==> src/rtl/rgu_pkg.sv <==
// Shared definitions for the reset generation unit: sequencer states,
// rst_status bit positions and default timer width.
package rgu_pkg;

    typedef enum logic [2:0] {
        POR_WAIT    = 3'd0,
        ASSERT_ALL  = 3'd1,
        STAGE0      = 3'd2,
        STAGE1      = 3'd3,
        ASSERT_MAIN = 3'd4,
        RUN         = 3'd5
    } rgu_seq_state_e;

    localparam int RST_STS_POR  = 0;
    localparam int RST_STS_SYS  = 1;
    localparam int RST_STS_SB   = 2;
    localparam int RST_STS_WDT0 = 3;   // wdt_req[3:0] occupy [6:3]
    localparam int RST_STS_RSVD = 7;

    localparam int RGU_TMR_W = 16;

endpackage

==> src/rtl/rgu_sync_filt.sv <==
// Synchronizes one active-low async reset source and optionally requires it to
// stay low for FILT_CYCLES synchronized cycles before raising req_o.
module rgu_sync_filt #(
    parameter int SYNC_STAGES = 2,
    parameter int FILT_CYCLES = 0
) (
    input  logic PCLK,
    input  logic PRESETn,
    input  logic async_n_i,
    output logic req_o
);

    logic [SYNC_STAGES-1:0] sync_q;
    logic                   low;

    always_ff @(posedge PCLK or negedge PRESETn) begin
        if (!PRESETn) begin
            sync_q <= '1;
        end else begin
            sync_q[0] <= async_n_i;
            for (int i = 1; i < SYNC_STAGES; i++) sync_q[i] <= sync_q[i-1];
        end
    end

    assign low = ~sync_q[SYNC_STAGES-1];

    generate
        if (FILT_CYCLES == 0) begin : g_nofilt
            assign req_o = low;
        end else begin : g_filt
            localparam int CW = $clog2(FILT_CYCLES + 1);
            localparam logic [CW-1:0] FMAX = CW'(FILT_CYCLES);
            logic [CW-1:0] cnt_q, cnt_d;

            // cnt_q counts completed low cycles; req rises in the cycle after
            // FILT_CYCLES of them and drops combinationally on the first high.
            always_comb begin
                cnt_d = cnt_q;
                if (!low)             cnt_d = '0;
                else if (cnt_q != FMAX) cnt_d = cnt_q + 1'b1;
            end

            always_ff @(posedge PCLK or negedge PRESETn) begin
                if (!PRESETn) cnt_q <= '0;
                else          cnt_q <= cnt_d;
            end

            assign req_o = low && (cnt_q == FMAX);
        end
    endgenerate

endmodule

==> src/rtl/rgu_rst_seq.sv <==
// Reset sequencer: conditions the reset sources, records the sticky cause and
// releases the sideband and main domains in two timed stages.
module rgu_rst_seq
    import rgu_pkg::*;
#(
    parameter int SYNC_STAGES = 2,
    parameter int FILT_CYCLES = 4,
    parameter int TMR_W       = RGU_TMR_W
) (
    input  logic             PCLK,
    input  logic             PRESETn,
    input  logic             sys_reset_n,
    input  logic             sb_wdt_rst_n,
    input  logic [3:0]       wdt_rst_n,
    input  logic [TMR_W-1:0] timer0_val,
    input  logic [TMR_W-1:0] timer1_val,
    input  logic             status_clr,
    output logic             stage0_done,
    output logic             stage1_done,
    output logic [7:0]       rst_status,
    output logic             seq_busy
);

    localparam logic [6:0] STS_RST = 7'(1) << RST_STS_POR;

    logic       sys_req, sb_req, any_wdt;
    logic [3:0] wdt_req;

    rgu_sync_filt #(.SYNC_STAGES(SYNC_STAGES), .FILT_CYCLES(FILT_CYCLES)) u_sys_sync (
        .PCLK(PCLK), .PRESETn(PRESETn), .async_n_i(sys_reset_n), .req_o(sys_req)
    );

    rgu_sync_filt #(.SYNC_STAGES(SYNC_STAGES), .FILT_CYCLES(0)) u_sb_sync (
        .PCLK(PCLK), .PRESETn(PRESETn), .async_n_i(sb_wdt_rst_n), .req_o(sb_req)
    );

    generate
        for (genvar g = 0; g < 4; g++) begin : g_wdt
            rgu_sync_filt #(.SYNC_STAGES(SYNC_STAGES), .FILT_CYCLES(0)) u_wdt_sync (
                .PCLK(PCLK), .PRESETn(PRESETn), .async_n_i(wdt_rst_n[g]), .req_o(wdt_req[g])
            );
        end
    endgenerate

    assign any_wdt = |wdt_req;

    // Sticky cause register; a set in the same cycle as a clear wins.
    logic [6:0] sts_q, sts_d, sts_set;

    always_comb begin
        sts_set                       = '0;
        sts_set[RST_STS_SYS]          = sys_req;
        sts_set[RST_STS_SB]           = sb_req;
        sts_set[RST_STS_WDT0 +: 4]    = wdt_req;
        sts_d = (status_clr ? 7'd0 : sts_q) | sts_set;
    end

    rgu_seq_state_e   state_q, state_d;
    logic [TMR_W-1:0] cnt_q, cnt_d, t0_ld, t1_ld;
    logic             s0_q, s0_d, s1_q, s1_d, busy_q;

    assign t0_ld = (timer0_val == '0) ? TMR_W'(1) : timer0_val;
    assign t1_ld = (timer1_val == '0) ? TMR_W'(1) : timer1_val;

    always_comb begin
        state_d = state_q;
        cnt_d   = cnt_q;
        s0_d    = s0_q;
        s1_d    = s1_q;
        if (sys_req || sb_req) begin
            state_d = ASSERT_ALL;
            s0_d    = 1'b0;
            s1_d    = 1'b0;
        end else begin
            case (state_q)
                POR_WAIT, ASSERT_ALL: begin
                    if (state_q == ASSERT_ALL || !any_wdt) begin
                        state_d = STAGE0;
                        cnt_d   = t0_ld;
                    end
                end
                STAGE0: begin
                    if (cnt_q == TMR_W'(1)) begin
                        state_d = STAGE1;
                        cnt_d   = t1_ld;
                        s0_d    = 1'b1;
                    end else if (cnt_q > TMR_W'(1)) begin
                        cnt_d = cnt_q - 1'b1;
                    end
                end
                STAGE1: begin
                    if (any_wdt) begin
                        state_d = ASSERT_MAIN;
                        s1_d    = 1'b0;
                    end else if (cnt_q == TMR_W'(1)) begin
                        state_d = RUN;
                        s1_d    = 1'b1;
                    end else if (cnt_q > TMR_W'(1)) begin
                        cnt_d = cnt_q - 1'b1;
                    end
                end
                ASSERT_MAIN: begin
                    s0_d = 1'b1;
                    s1_d = 1'b0;
                    if (!any_wdt) begin
                        state_d = STAGE1;
                        cnt_d   = t1_ld;
                    end
                end
                RUN: begin
                    if (any_wdt) begin
                        state_d = ASSERT_MAIN;
                        s1_d    = 1'b0;
                    end
                end
                default: begin
                    state_d = POR_WAIT;
                    s0_d    = 1'b0;
                    s1_d    = 1'b0;
                end
            endcase
        end
    end

    always_ff @(posedge PCLK or negedge PRESETn) begin
        if (!PRESETn) begin
            state_q <= POR_WAIT;
            cnt_q   <= '0;
            s0_q    <= 1'b0;
            s1_q    <= 1'b0;
            busy_q  <= 1'b1;
            sts_q   <= STS_RST;
        end else begin
            state_q <= state_d;
            cnt_q   <= cnt_d;
            s0_q    <= s0_d;
            s1_q    <= s1_d;
            busy_q  <= (state_d != RUN);
            sts_q   <= sts_d;
        end
    end

    assign stage0_done = s0_q;
    assign stage1_done = s1_q;
    assign seq_busy    = busy_q;
    assign rst_status  = {1'b0, sts_q};

endmodule

==> config.mk <==
export PLATFORM = ihp-sg13g2
export DESIGN_NAME = rgu_rst_seq
export DESIGN_NICKNAME = d
export VERILOG_FILES = /design/src/rtl/rgu_pkg.sv /design/src/rtl/rgu_sync_filt.sv /design/src/rtl/rgu_rst_seq.sv
export SDC_FILE = /design/constraint.sdc
export NUM_CORES = 1
export LEC_CHECK = 0
export BUFFER_PORTS_ARGS = -buffer_cell sg13g2_buf_4
export CORE_ASPECT_RATIO = 0.8
export CORE_MARGIN = 24
export CORE_UTILIZATION = 52
export CTS_BUF_LIST = sg13g2_buf_4 sg13g2_buf_8
export DETAILED_ROUTE_END_ITERATION = 7
export GPL_ROUTABILITY_DRIVEN = 1
export PLACE_DENSITY = 0.82
export SYNTH_ARGS = -nofsm -noshare
export SYNTH_HDL_FRONTEND = slang
export SYNTH_SLANG_ARGS = --single-unit
==> constraint.sdc <==
create_clock -name PCLK -period 1.2 [get_ports PCLK]
set_input_delay 0.12 -clock PCLK [delete_from_list [all_inputs] [get_ports PCLK]]
set_output_delay 0.12 -clock PCLK [all_outputs]
set_load 0.01 [all_outputs]
==> impl_summary.log, run 1 <==
[metrics] outcome: finished with violations
[metrics] violated checks: setup timing
[metrics] total CTS buffers: 9
[metrics] Tot Pwr: approximately 4300 uW
[metrics] Largest delay share family, worst path: simple AND/OR/NAND/NOR gates
[metrics] critical hold path startpoint: status_clr
[metrics] pins over their fanout limit: 0
[metrics] Worst Setup End Kind: flop
[metrics] post-CTS clock slew at the launch and capture registers of the worst setup and hold paths: 50 ps
[metrics] type of the worst min-delay path: input pin to flop
[metrics] Post-Syn Instances: 296
[metrics] area occupied by registers: 0.00216 mm2
[metrics] number of placed cells counting well taps: 428
[metrics] TritonCTS clock tree: built
[metrics] Worst setup SP type: flop
[metrics] number of cells in the finished layout apart from fillers: 463
[metrics] count of endpoints failing setup in the final report: 22
[metrics] synthesis-to-finish area growth: 43.1%
[metrics] vias in the first global route: 2797
[metrics] max capacitance violation total: 0
[metrics] clock sink count: 44
[metrics] Fmax: between 600 and 700 MHz
[metrics] net count after synthesis: 337
[metrics] Metal3 Routed Length: 4990 um
[metrics] final hold viol count: 0
[metrics] number of buffers and inverters on the critical path: 2
[metrics] routed wire length: 12900 um
[metrics] Pleak: approximately 0.16 uW
[metrics] Mapped Avg Cell Area: about 15 um2
[metrics] arrival time at the worst endpoint: 1580 ps
[metrics] normalized max-slew margin: 89.0%
[metrics] total inserted antenna cells: 0
[metrics] Filler cells: 330
[metrics] CTS Root Buffer Type: buf_4
[metrics] Netlist Area Pre-Place: 0.00454 mm2
[metrics] area of the placeable core: 0.00827 mm2
[metrics] Initial DRT Pass Iterations: 4
[metrics] number of levels in the clock H-tree: 3
[metrics] clock latency of the later-clocked register in the worst-skew pair: 230 ps
[metrics] pwr/cell area: ~660 mW/mm2
[metrics] Setup Skew: around 10 ps
[metrics] worst hold stages: 2
[metrics] Crit Path Max Fanout: 3
[metrics] placement-stage cell area: 0.00589 mm2
[metrics] die footprint: 0.0201 mm2
[metrics] Final TNS setup: -4760 ps
[metrics] Die Height: 132 um
[metrics] num tapcells: 0
[metrics] Main synth FF type: dfrbpq_1
[metrics] required time of the worst setup path: 1310 ps
[metrics] crit path time final: 1470 ps
[metrics] CP Cell Sequence: nor4_2, nand4_1, buf_2, nor3_2, buf_2, a221oi_1, nor3_2, a21o_1
[metrics] delay of the slowest cell on the worst path: 230 ps
[metrics] measured slew at the worst slew-check pin: between 200 and 300 ps
[metrics] cell count of the worst reg-to-reg path: 8
[metrics] starting density of the core: a little over half
[metrics] number of remaining DRC errors: 0
[metrics] setup repair after global routing missed its margin: yes
[metrics] count of antenna-violating nets left after detailed routing: 0
[metrics] critical path's slowest cell: nor4_2
[metrics] buffers from clock root to sink, at most: 2
[metrics] DIE WIDTH: 152 um
[metrics] placed wire-length estimate after detailed placement: 9140 um
[metrics] Min-Delay Endpoint: sts_q[1]
[metrics] most frequent standard cell in the layout excluding fill and tap cells: buf_1
[metrics] capture instance of the worst register-to-register path: cnt_q[15]
[metrics] number of register bits inferred by synthesis: 44
[metrics] Total Nets Final: 502
[metrics] critical path class: flop to flop
[metrics] layout cell share with drive strength beyond 1: 24.6%
[metrics] reg-to-reg slack, setup: -270 ps
[metrics] share of synthesized area occupied by flip-flops and latches: 47.5%
[metrics] most frequent cells in the layout: 82 x buf_1, 63 x buf_4, 41 x dfrbpq_1
[metrics] count of unique library cells instantiated by Yosys: 32
[metrics] Total Routing Usage GR: 8.08%
[metrics] overflow left after global routing: 0
[metrics] post-route cell area: 0.00650 mm2
[metrics] number of I/O pins: 52
[metrics] crit share post-route: 123%
[metrics] Row Count: 21
[metrics] multi-input combinational cell area: 0.00215 mm2
[metrics] via count: 3047
[metrics] largest net degree at the start of global routing: 9
[metrics] crit path setup slack, layout: -274 ps
[metrics] Routability Congestion: 0.505
[metrics] wire per inst: approximately 28 um
[metrics] Metal4 layer wire length in the routed design: between 1000 and 1500 um
[metrics] global-route wire length before repair: 18800 um
[metrics] reg2reg start: cnt_q[10]
[metrics] max-slew violation total from the final report: 0
[metrics] number of antenna violations at the first check in global routing: 0
[metrics] Avg Vias per Cell: approximately 6.6
[metrics] VDD IR-drop max: 10.5 mV
[metrics] Ys Warns: 1
[metrics] number of buffers added on ports: 50
[metrics] Metal2 Routed Length: 6710 um
[metrics] Initial DRC Count: 299
through the flow:
step                setup WS (ps)  hold slack [ps]  utilization, %
floorplan                   -79.3              171               -
finish                       -274             65.9            78.6
global placement             -179              184            71.3
detailed placement           -247              184            71.3
CTS                          -206             3.47            75.7
global route                 -322             60.6            78.6
worst max path at each step:
stage                                   from   endpoint  slack (ps)  cells after the start
6_report                           cnt_q[10]  cnt_q[15]        -270                      8
5_1_grt                            cnt_q[10]   cnt_q[0]        -320                      9
4_1_cts                            cnt_q[11]  cnt_q[15]        -210                      7
3_5_place_dp                       cnt_q[11]   cnt_q[5]        -250                      8
3_3_place_gp   g_wdt[1].u_wdt_sync.sync_q[1]   cnt_q[0]        -180                      8
2_1_floorplan                       cnt_q[9]   cnt_q[6]         -80                      9
report_power, final:
group,total [uW],internal (uW),switching (uW)
clock,629,286,343
sequential,2400,2290,109
combinational,1260,581,677
total,4290,3160,1130
layer usage:
| layer | vias to the layer above | part of all wire (%) | global-route usage (%) |
|---|---|---|---|
| Metal1 | 1428 | - | - |
| Metal3 | 220 | 39 | 11.9 |
| Metal4 | 8 | 8.7 | 0.0676 |
| Metal5 | - | 0.40 | 0 |
| Metal2 | 1391 | 52 | 21.5 |
state kept, by name (all words and copies together) (netlist names), 2 cells and up:
| signal | cells |
|---|---|
| sts_q | 7 |
| cnt_q | 16 |
| state_q | 3 |
| g_wdt.u_wdt_sync.sync_q | 8 |
| u_sb_sync.sync_q | 2 |
| u_sys_sync.g_filt.cnt_q | 3 |
| u_sys_sync.sync_q | 2 |
cell families after synthesis:
| group | count (synthesis) | share of synthesized area, % |
|---|---|---|
| buffers and inverters | 43 | 7.04 |
| AO/OA/AOI/OAI | 99 | 23.1 |
| flip-flops | 44 | 47.5 |
| multiplexers | 2 | 0.800 |
| AND/OR/NAND/NOR | 105 | 20.7 |
| other | 1 | 0.160 |
| XOR/XNOR | 2 | 0.640 |
area by class of cell:
class | count | share of cell area (%)
inverter | 27 | 2.46
sequential | 44 | 33.3
tie | 1 | 0.112
multi-input combinational | 208 | 33.0
clock buffer | 9 | 2.01
clock inverter | 4 | 0.335
timing repair buffer | 170 | 28.8
synthesized netlist by cell type, types with 3 or more instances:
master	number	area, um2
dfrbpq_1	44	2160
nor3_1	11	99.8
nand2b_1	6	54.4
nand2_1	22	160
o21ai_1	35	318
a22oi_1	17	184
a21oi_1	20	181
nor2b_1	7	63.5
nor4_1	8	87.1
a221oi_1	13	189
buf_1	10	72.6
or2_1	3	27.2
inv_1	26	142
nor2_1	26	189
nand4_1	5	54.4
a21o_1	14	178
nand3_1	7	63.5
repair_timing:
item	in CTS	in global routing
hold buffers	0	6
gates cloned	0	0
gates resized for setup	22	20
hold endpoints to repair	0	6
pin swaps	14	13
setup buffers	14	6
setup endpoints to repair	22	22
No activity file was read; power rests on OpenSTA's default activity.
==> run 2, diff against run 1 <==
CORE_UTILIZATION = 57   (was 52)
PLACE_DENSITY = 0.85   (was 0.82)
clock period = 1.6 ns   (was 1.2 ns; I/O delays follow)
==> run 2 against run 1 <==
Against the previous run: critical endpoint is now cnt_q[2]; power fell by 33%; critical path depth stayed put; critical path type unchanged; worst setup slack better by 380 ps; die area decreased by 5.8%; clock power decreased by 28%; wire length decreased by 21%; hold slack worse by 15 ps; global-route usage is 0.58 points lower; largest power group unchanged; the run now ends clean; clock skew shrank 2.4 ps; fmax is 1.6% lower.
==> impl_summary.log, run 2 (same netlist as run 1, synthesis figures left out) <==
[metrics] critical hold path startpoint: sys_reset_n (was status_clr)
[metrics] most frequent cells in the layout: 59 x buf_4, 44 x dfrbpq_1, 35 x o21ai_1, 35 x buf_1, 30 x inv_1 (was 82 x buf_1, 63 x buf_4, 41 x dfrbpq_1)
[metrics] Avg Vias per Cell: 6.65 (was 6.58)
[metrics] most frequent standard cell in the layout excluding fill and tap cells: buf_4 (was buf_1)
[metrics] outcome: complete, no violations (was finished with violations)
[metrics] dominant cell type by count on the critical path: o21ai_1
[metrics] post-cts gate resize count: 0 (was 22)
[metrics] pins over their fanout limit: 0 (unchanged)
[metrics] number of placed cells counting well taps: 366 (was 428)
[metrics] number of cells in the finished layout apart from fillers: 382 (was 463)
[metrics] layout cell share with drive strength beyond 1: 17.5% (was 24.6%)
[metrics] largest registers: cnt_q: 16 flops, g_wdt.u_wdt_sync.sync_q: 8 flops, sts_q: 7 flops (unchanged)
[metrics] post-route cell area: 0.00554 mm2 (was 0.00650 mm2)
[metrics] clock latency of the later-clocked register in the worst-skew pair: 230 ps (about the same)
[metrics] count of endpoints failing setup in the final report: 0 (was 22)
[metrics] Tot Pwr: 2870 uW (was 4290 uW)
[metrics] pwr/cell area: 518 mW/mm2 (was 660 mW/mm2)
[metrics] normalized max-slew margin: 87.0% (was 89.0%)
[metrics] CTS Root Buffer Type: buf_4 (unchanged)
[metrics] measured slew at the worst slew-check pin: 325 ps (was 277 ps)
[metrics] global-route wire length before repair: 16100 um (was 18800 um)
[metrics] crit path time final: 1500 ps (was 1470 ps)
[metrics] count of antenna-violating nets left after detailed routing: 0 (unchanged)
[metrics] wire per inst: 26.5 um (was 27.8 um)
[metrics] Initial DRC Count: 156 (was 299)
[metrics] max capacitance violation total: 0 (unchanged)
[metrics] crit path setup slack, layout: 101 ps (was -274 ps)
[metrics] buffers from clock root to sink, at most: 2 (unchanged)
[metrics] placed wire-length estimate after detailed placement: 8200 um (was 9140 um)
[metrics] TritonCTS clock tree: built (unchanged)
[metrics] routed wire length: 10100 um (was 12900 um)
[metrics] Post-CTS Hold Fix Bufs: 0 (unchanged)
[metrics] number of antenna violations at the first check in global routing: 0 (unchanged)
[metrics] hold slack final: 50.9 ps (was 65.9 ps)
[metrics] VDD IR-drop max: 5.35 mV (was 10.5 mV)
[metrics] delay of the slowest cell on the worst path: 230 ps (about the same)
[metrics] Worst Setup End Kind: flop (unchanged)
[metrics] type of the worst min-delay path: input pin to flop (unchanged)
[metrics] clock sink count: 44 (unchanged)
[metrics] Filler cells: 360 (was 330)
[metrics] CP Cell Sequence: nor4_2, nand4_1, buf_1, o21ai_1, buf_1, nor2_1, o21ai_1, o21ai_1 (was nor4_2, nand4_1, buf_2, nor3_2, buf_2, a221oi_1, nor3_2, a21o_1)
[metrics] Largest delay share family, worst path: simple AND/OR/NAND/NOR gates (unchanged)
[metrics] required time of the worst setup path: 1710 ps (was 1310 ps)
[metrics] final hold viol count: 0 (unchanged)
[metrics] critical path class: flop to flop (unchanged)
[metrics] Worst setup SP type: flop (unchanged)
[metrics] Total Routing Usage GR: 7.50% (was 8.08%)
[metrics] Initial DRT Pass Iterations: 4 (unchanged)
[metrics] number of remaining DRC errors: 0 (unchanged)
[metrics] overflow left after global routing: 0 (unchanged)
[metrics] post-CTS clock slew at the launch and capture registers of the worst setup and hold paths: 40 ps (was 50 ps)
[metrics] total CTS buffers: 9 (unchanged)
[metrics] area of the placeable core: 0.00751 mm2 (was 0.00827 mm2)
[metrics] max-slew violation total from the final report: 0 (unchanged)
[metrics] die footprint: 0.0189 mm2 (was 0.0201 mm2)
[metrics] worst setup slack before clock tree synthesis: 124 ps (was -247 ps)
[metrics] DIE WIDTH: 148 um (was 152 um)
[metrics] largest net degree at the start of global routing: 9 (unchanged)
[metrics] Row Count: 20 (was 21)
[metrics] Pleak: 0.154 uW (was 0.165 uW)
[metrics] Setup Skew: 7.86 ps (was 10.3 ps)
[metrics] reg2reg start: cnt_q[11] (was cnt_q[10])
[metrics] starting density of the core: 60.4% (was 54.9%)
[metrics] Total Nets Final: 421 (was 502)
[metrics] register with the most flip-flops: cnt_q (unchanged)
[metrics] placement-stage cell area: 0.00537 mm2 (was 0.00589 mm2)
[metrics] crit share post-route: 93.7% (was 123%)
[metrics] arrival time at the worst endpoint: 1610 ps (was 1580 ps)
[metrics] vias in the first global route: 2573 (was 2797)
[metrics] critical path's slowest cell: nor4_2 (unchanged)
[metrics] number of buffers and inverters on the critical path: 2 (unchanged)
[metrics] number of levels in the clock H-tree: 3 (unchanged)
[metrics] number of I/O pins: 52 (unchanged)
[metrics] Die Height: 128 um (was 132 um)
[metrics] Routability Congestion: 0.509 (was 0.505)
[metrics] synthesis-to-finish area growth: 22.1% (was 43.1%)
[metrics] via count: 2540 (was 3047)
[metrics] Crit Path Max Fanout: 5 (was 3)
[metrics] critical path startpoint: cnt_q[11] (was cnt_q[10])
[metrics] max FFs per register: 16 (unchanged)
[metrics] Fmax: 667 MHz (was 678 MHz)
[metrics] total inserted antenna cells: 0 (unchanged)
[metrics] number of buffers added on ports: 50 (unchanged)
[metrics] num tapcells: 0 (unchanged)
[run 2: changes by cell type in the layout (fill, tap and decap cells not counted), moves of 4 or more]
cell	before	now
nor3_2	7	2
buf_8	7	0
a21oi_1	13	20
buf_1	82	35
buf_2	20	4
nor3_1	6	11
dlygate4sd3_1	6	0
a21oi_2	7	0
buf_4	63	59
[run 2: per-layer routing]
metal   vias to the layer above  track usage, %  wire (um)  share of wire, %
Metal3                       97            12.4       4700                46
Metal1                     1263               -          -                 -
Metal5                        -               0         17              0.17
Metal2                     1178            18.1       4940                49
Metal4                        2           0.199        458               4.5
[run 2: layout make-up]
cell class                      count  area (um2)  area share (%)
Clock inverter                      4        21.8           0.393
Timing Repair Buffer               89        1020            18.3
Inverter                           27         152            2.75
Clock buffer                        9         131            2.36
Tie cell                            1        7.26           0.131
Sequential cell                    44        2160            38.9
Multi-Input combinational cell    208        2060            37.1
[run 2: what timing repair did]
action / in CTS / in global routing
endpoints found under the setup margin: 0 / 7
setup buffers: 0 / 3
hold endpoints to repair: 0 / 0
[run 2: stage by stage]
stage / utilization, % / TNS, ps
after floorplan: - / 0
final: 73.7 / 0
after global routing: 73.7 / -4.51
after detailed placement: 71.4 / 0
after CTS: 73.5 / 0
after global placement: 71.4 / 0
[run 2: path summary, 6_finish.rpt]
check                           slack (ps)                            end  cells past startpoint
worst max-delay path                   100                       cnt_q[2]                      8
worst min-delay path                    50           u_sys_sync.sync_q[0]                      2
worst max register to register         100                       cnt_q[2]                      8
worst min register to register         190  g_wdt[1].u_wdt_sync.sync_q[1]                      0
max in group asynchronous              960                      cnt_q[10]                      3
min in group asynchronous              130  g_wdt[2].u_wdt_sync.sync_q[1]                      1
[run 2: where the power goes]
group,internal [uW],switching [uW]
Sequential,1710,111
Combinational,249,343
Clock,214,239
==> run 3, diff against run 2 <==
--- a/config.mk
+++ b/config.mk
@@ -14,4 +14,5 @@
 export GPL_ROUTABILITY_DRIVEN = 1
 export PLACE_DENSITY = 0.85
+export SETUP_SLACK_MARGIN = 0.5
 export SYNTH_ARGS = -nofsm -noshare
 export SYNTH_HDL_FRONTEND = slang
==> constraint.sdc (replaced) <==
create_clock -name PCLK -period 1.6 [get_ports PCLK]
set_input_delay 0.16 -clock PCLK [delete_from_list [all_inputs] [get_ports PCLK]]
set_output_delay 0.16 -clock PCLK [all_outputs]
set_load 0.05 [all_outputs]
==> run 3 against run 2 <==
Against the previous run: clock skew about the same; register-to-register slack better by 80 ps; sequential power is essentially flat; power increased by 6.7%; via count up 6.3%; fmax rose by 6.0%; sequential share of layout area fell by 3.0 points; count of clock-buffer cells in the layout unchanged; worst setup slack better by 85 ps; first-iteration DRC count is 66% higher; global-route usage rose by 0.42 points; critical path type unchanged; largest power group unchanged.
==> impl_summary.log, run 3 (same netlist as run 1, synthesis figures left out) <==
[metrics] delay of the slowest cell on the worst path: 200 ps (was 230 ps)
[metrics] dominant cell type by count on the critical path: buf_1 (was o21ai_1)
[metrics] Crit Path Max Fanout: 4 (was 5)
[metrics] pins over their fanout limit: 0 (unchanged)
[metrics] reg2reg start: cnt_q[9] (was cnt_q[11])
[metrics] DIE WIDTH: 148 um (unchanged)
[metrics] register with the most flip-flops: cnt_q (unchanged)
[metrics] Largest delay share family, worst path: compound AO/OA/AOI/OAI gates (was simple AND/OR/NAND/NOR gates)
[metrics] via count: 2699 (was 2540)
[metrics] Setup Skew: 7.76 ps (was 7.86 ps)
[metrics] placed wire-length estimate after detailed placement: 8370 um (was 8200 um)
[metrics] Worst setup SP type: flop (unchanged)
[metrics] most frequent standard cell in the layout excluding fill and tap cells: buf_4 (unchanged)
[metrics] die footprint: 0.0189 mm2 (unchanged)
[metrics] number of buffers added on ports: 50 (unchanged)
[metrics] Initial DRC Count: 259 (was 156)
[metrics] Routability Congestion: 0.530 (was 0.509)
[metrics] max FFs per register: 16 (unchanged)
[metrics] normalized max-slew margin: 86.4% (was 87.0%)
[metrics] clock latency of the later-clocked register in the worst-skew pair: 230 ps (about the same)
[metrics] number of I/O pins: 52 (unchanged)
[metrics] VDD IR-drop max: 3.97 mV (was 5.35 mV)
[metrics] number of levels in the clock H-tree: 3 (unchanged)
[metrics] layout cell share with drive strength beyond 1: 28.8% (was 17.5%)
[metrics] TritonCTS clock tree: built (unchanged)
[metrics] CTS Root Buffer Type: buf_4 (unchanged)
[metrics] Fmax: 707 MHz (was 667 MHz)
[metrics] capture instance of the worst register-to-register path: cnt_q[7] (was cnt_q[2])
[metrics] post-route cell area: 0.00601 mm2 (was 0.00554 mm2)
[metrics] Die Height: 128 um (unchanged)
[metrics] Worst Setup End Kind: flop (unchanged)
[metrics] critical hold path startpoint: wdt_rst_n[1] (was sys_reset_n)
[metrics] num tapcells: 0 (unchanged)
[metrics] count of endpoints failing setup in the final report: 0 (unchanged)
[metrics] arrival time at the worst endpoint: 1520 ps (was 1610 ps)
[metrics] number of buffers and inverters on the critical path: 2 (unchanged)
[metrics] type of the worst min-delay path: input pin to flop (unchanged)
[metrics] required time of the worst setup path: 1710 ps (about the same)
[metrics] vias in the first global route: 2606 (was 2573)
[metrics] worst hold stages: 2 (unchanged)
[metrics] pwr/cell area: 509 mW/mm2 (was 518 mW/mm2)
[metrics] largest net degree at the start of global routing: 9 (unchanged)
[metrics] starting density of the core: 60.4% (unchanged)
[metrics] synthesis-to-finish area growth: 32.5% (was 22.1%)
[metrics] outcome: complete, no violations (unchanged)
[metrics] max capacitance violation total: 0 (unchanged)
[metrics] setup repair after global routing missed its margin: yes
[metrics] Avg Vias per Cell: 6.76 (was 6.65)
[metrics] CP Cell Sequence: nor4_2, buf_1, and4_1, a21oi_2, buf_1, a221oi_1, a21o_1, o21ai_1 (was nor4_2, nand4_1, buf_1, o21ai_1, buf_1, nor2_1, o21ai_1, o21ai_1)
[metrics] Pleak: 0.145 uW (was 0.154 uW)
[metrics] Total Nets Final: 438 (was 421)
[metrics] count of antenna-violating nets left after detailed routing: 0 (unchanged)
[metrics] total inserted antenna cells: 0 (unchanged)
[metrics] largest registers: cnt_q: 16 flops, g_wdt.u_wdt_sync.sync_q: 8 flops, sts_q: 7 flops (unchanged)
[metrics] Final TNS setup: 0 ps (unchanged)
[metrics] crit share post-route: 88.4% (was 93.7%)
[metrics] critical path's slowest cell: dfrbpq_2 (was nor4_2)
[metrics] placement-stage cell area: 0.00535 mm2 (was 0.00537 mm2)
[metrics] buffers from clock root to sink, at most: 2 (unchanged)
[metrics] total CTS buffers: 9 (unchanged)
[metrics] final hold viol count: 0 (unchanged)
[metrics] post-CTS clock slew at the launch and capture registers of the worst setup and hold paths: 50 ps (was 40 ps)
[metrics] Min-Delay Endpoint: g_wdt[1].u_wdt_sync.sync_q[0] (was u_sys_sync.sync_q[0])
[metrics] wire per inst: 28.6 um (was 26.5 um)
[metrics] global-route wire length before repair: 17000 um (was 16100 um)
[metrics] number of remaining DRC errors: 0 (unchanged)
[metrics] critical path class: flop to flop (unchanged)
[metrics] cell count of the worst reg-to-reg path: 8 (unchanged)
[metrics] most frequent cells in the layout: 63 x buf_4, 40 x dfrbpq_1, 35 x o21ai_1, 35 x buf_1, 29 x inv_1 (was 59 x buf_4, 44 x dfrbpq_1, 35 x o21ai_1, 35 x buf_1, 30 x inv_1)
[metrics] reg-to-reg slack, setup: 190 ps (was 100 ps)
[metrics] number of antenna violations at the first check in global routing: 0 (unchanged)
[metrics] crit path time final: 1410 ps (was 1500 ps)
[metrics] routed wire length: 11400 um (was 10100 um)
[metrics] Initial DRT Pass Iterations: 5 (was 4)
[metrics] clock sink count: 44 (unchanged)
[metrics] Total Routing Usage GR: 7.92% (was 7.50%)
[metrics] overflow left after global routing: 0 (unchanged)
[metrics] area of the placeable core: 0.00751 mm2 (unchanged)
[metrics] max-slew violation total from the final report: 0 (unchanged)
[metrics] Row Count: 20 (unchanged)
[metrics] measured slew at the worst slew-check pin: 342 ps (was 325 ps)
-- run 3: cell count changes in the layout (fill, tap and decap cells not counted), moves of 4 or more --
cell / delta
buf_4: +4
nor2_2: +7
dfrbpq_1: -4
dfrbpq_2: +4
nor3_1: -4
a21oi_1: -7
nor3_2: +4
a21oi_2: +7
buf_2: +4
buf_8: +8
nor2_1: -7
-- run 3: timing repair --
item | in CTS | in global routing
hold buffers | 0 | 0
endpoints found under the setup margin | 22 | 22
pin swaps | 25 | 20
setup buffers | 13 | 11
resized for setup | 24 | 31
-- run 3: metal layers --
metal	routed length, um	share of wire (%)	up-vias	global-route usage, %
Metal5	32	0.28	-	0
Metal4	745	6.5	2	0.448
Metal3	4660	41	151	11.7
Metal2	5990	52	1249	20.7
Metal1	-	-	1297	-
-- run 3: final cells by class --
type	count	area [um2]
Clock buffer	9	131
Clock inverter	4	21.8
Fill cell	282	1500
Inverter	27	161
Multi-Input combinational cell	208	2190
Sequential cell	44	2160
Tie cell	1	7.26
Timing Repair Buffer	106	1340
-- run 3: metrics by stage --
step | hold WS, ps | std cells | utilization (%) | total power [uW] | setup WS (ps)
detailed placement | 184 | 362 | 71.3 | 2450 | 78.6
global placement | 185 | 362 | 71.3 | 2420 | 210
CTS | 43.2 | 388 | 76.5 | 2940 | 261
global route | 29.9 | 399 | 80.1 | 3190 | 111
floorplan | 184 | 296 | - | 2210 | 321
finish | 51.4 | 399 | 80.1 | 3060 | 186
-- run 3: worst reg2reg max path: cells and delay by family (launching register included) --
kind,cells,stage delay (ps)
simple gates,2,390
flops,1,200
buf+inv,2,250
compound gates,4,460
-- run 3: worst max path at each step --
stage,startpoint,to,cells after the start
2_1_floorplan,cnt_q[9],cnt_q[6],9
3_3_place_gp,cnt_q[3],cnt_q[9],8
3_5_place_dp,cnt_q[11],cnt_q[3],7
4_1_cts,cnt_q[10],cnt_q[3],9
5_1_grt,cnt_q[9],cnt_q[7],8
6_report,cnt_q[9],cnt_q[7],8
-- run 3: report_power, final --
| part | internal [uW] | total [uW] | switching, uW |
|---|---|---|---|
| logic | 341 | 773 | 432 |
| registers | 1720 | 1830 | 114 |
| clock network | 214 | 457 | 242 |
| total | 2280 | 3060 | 788 |
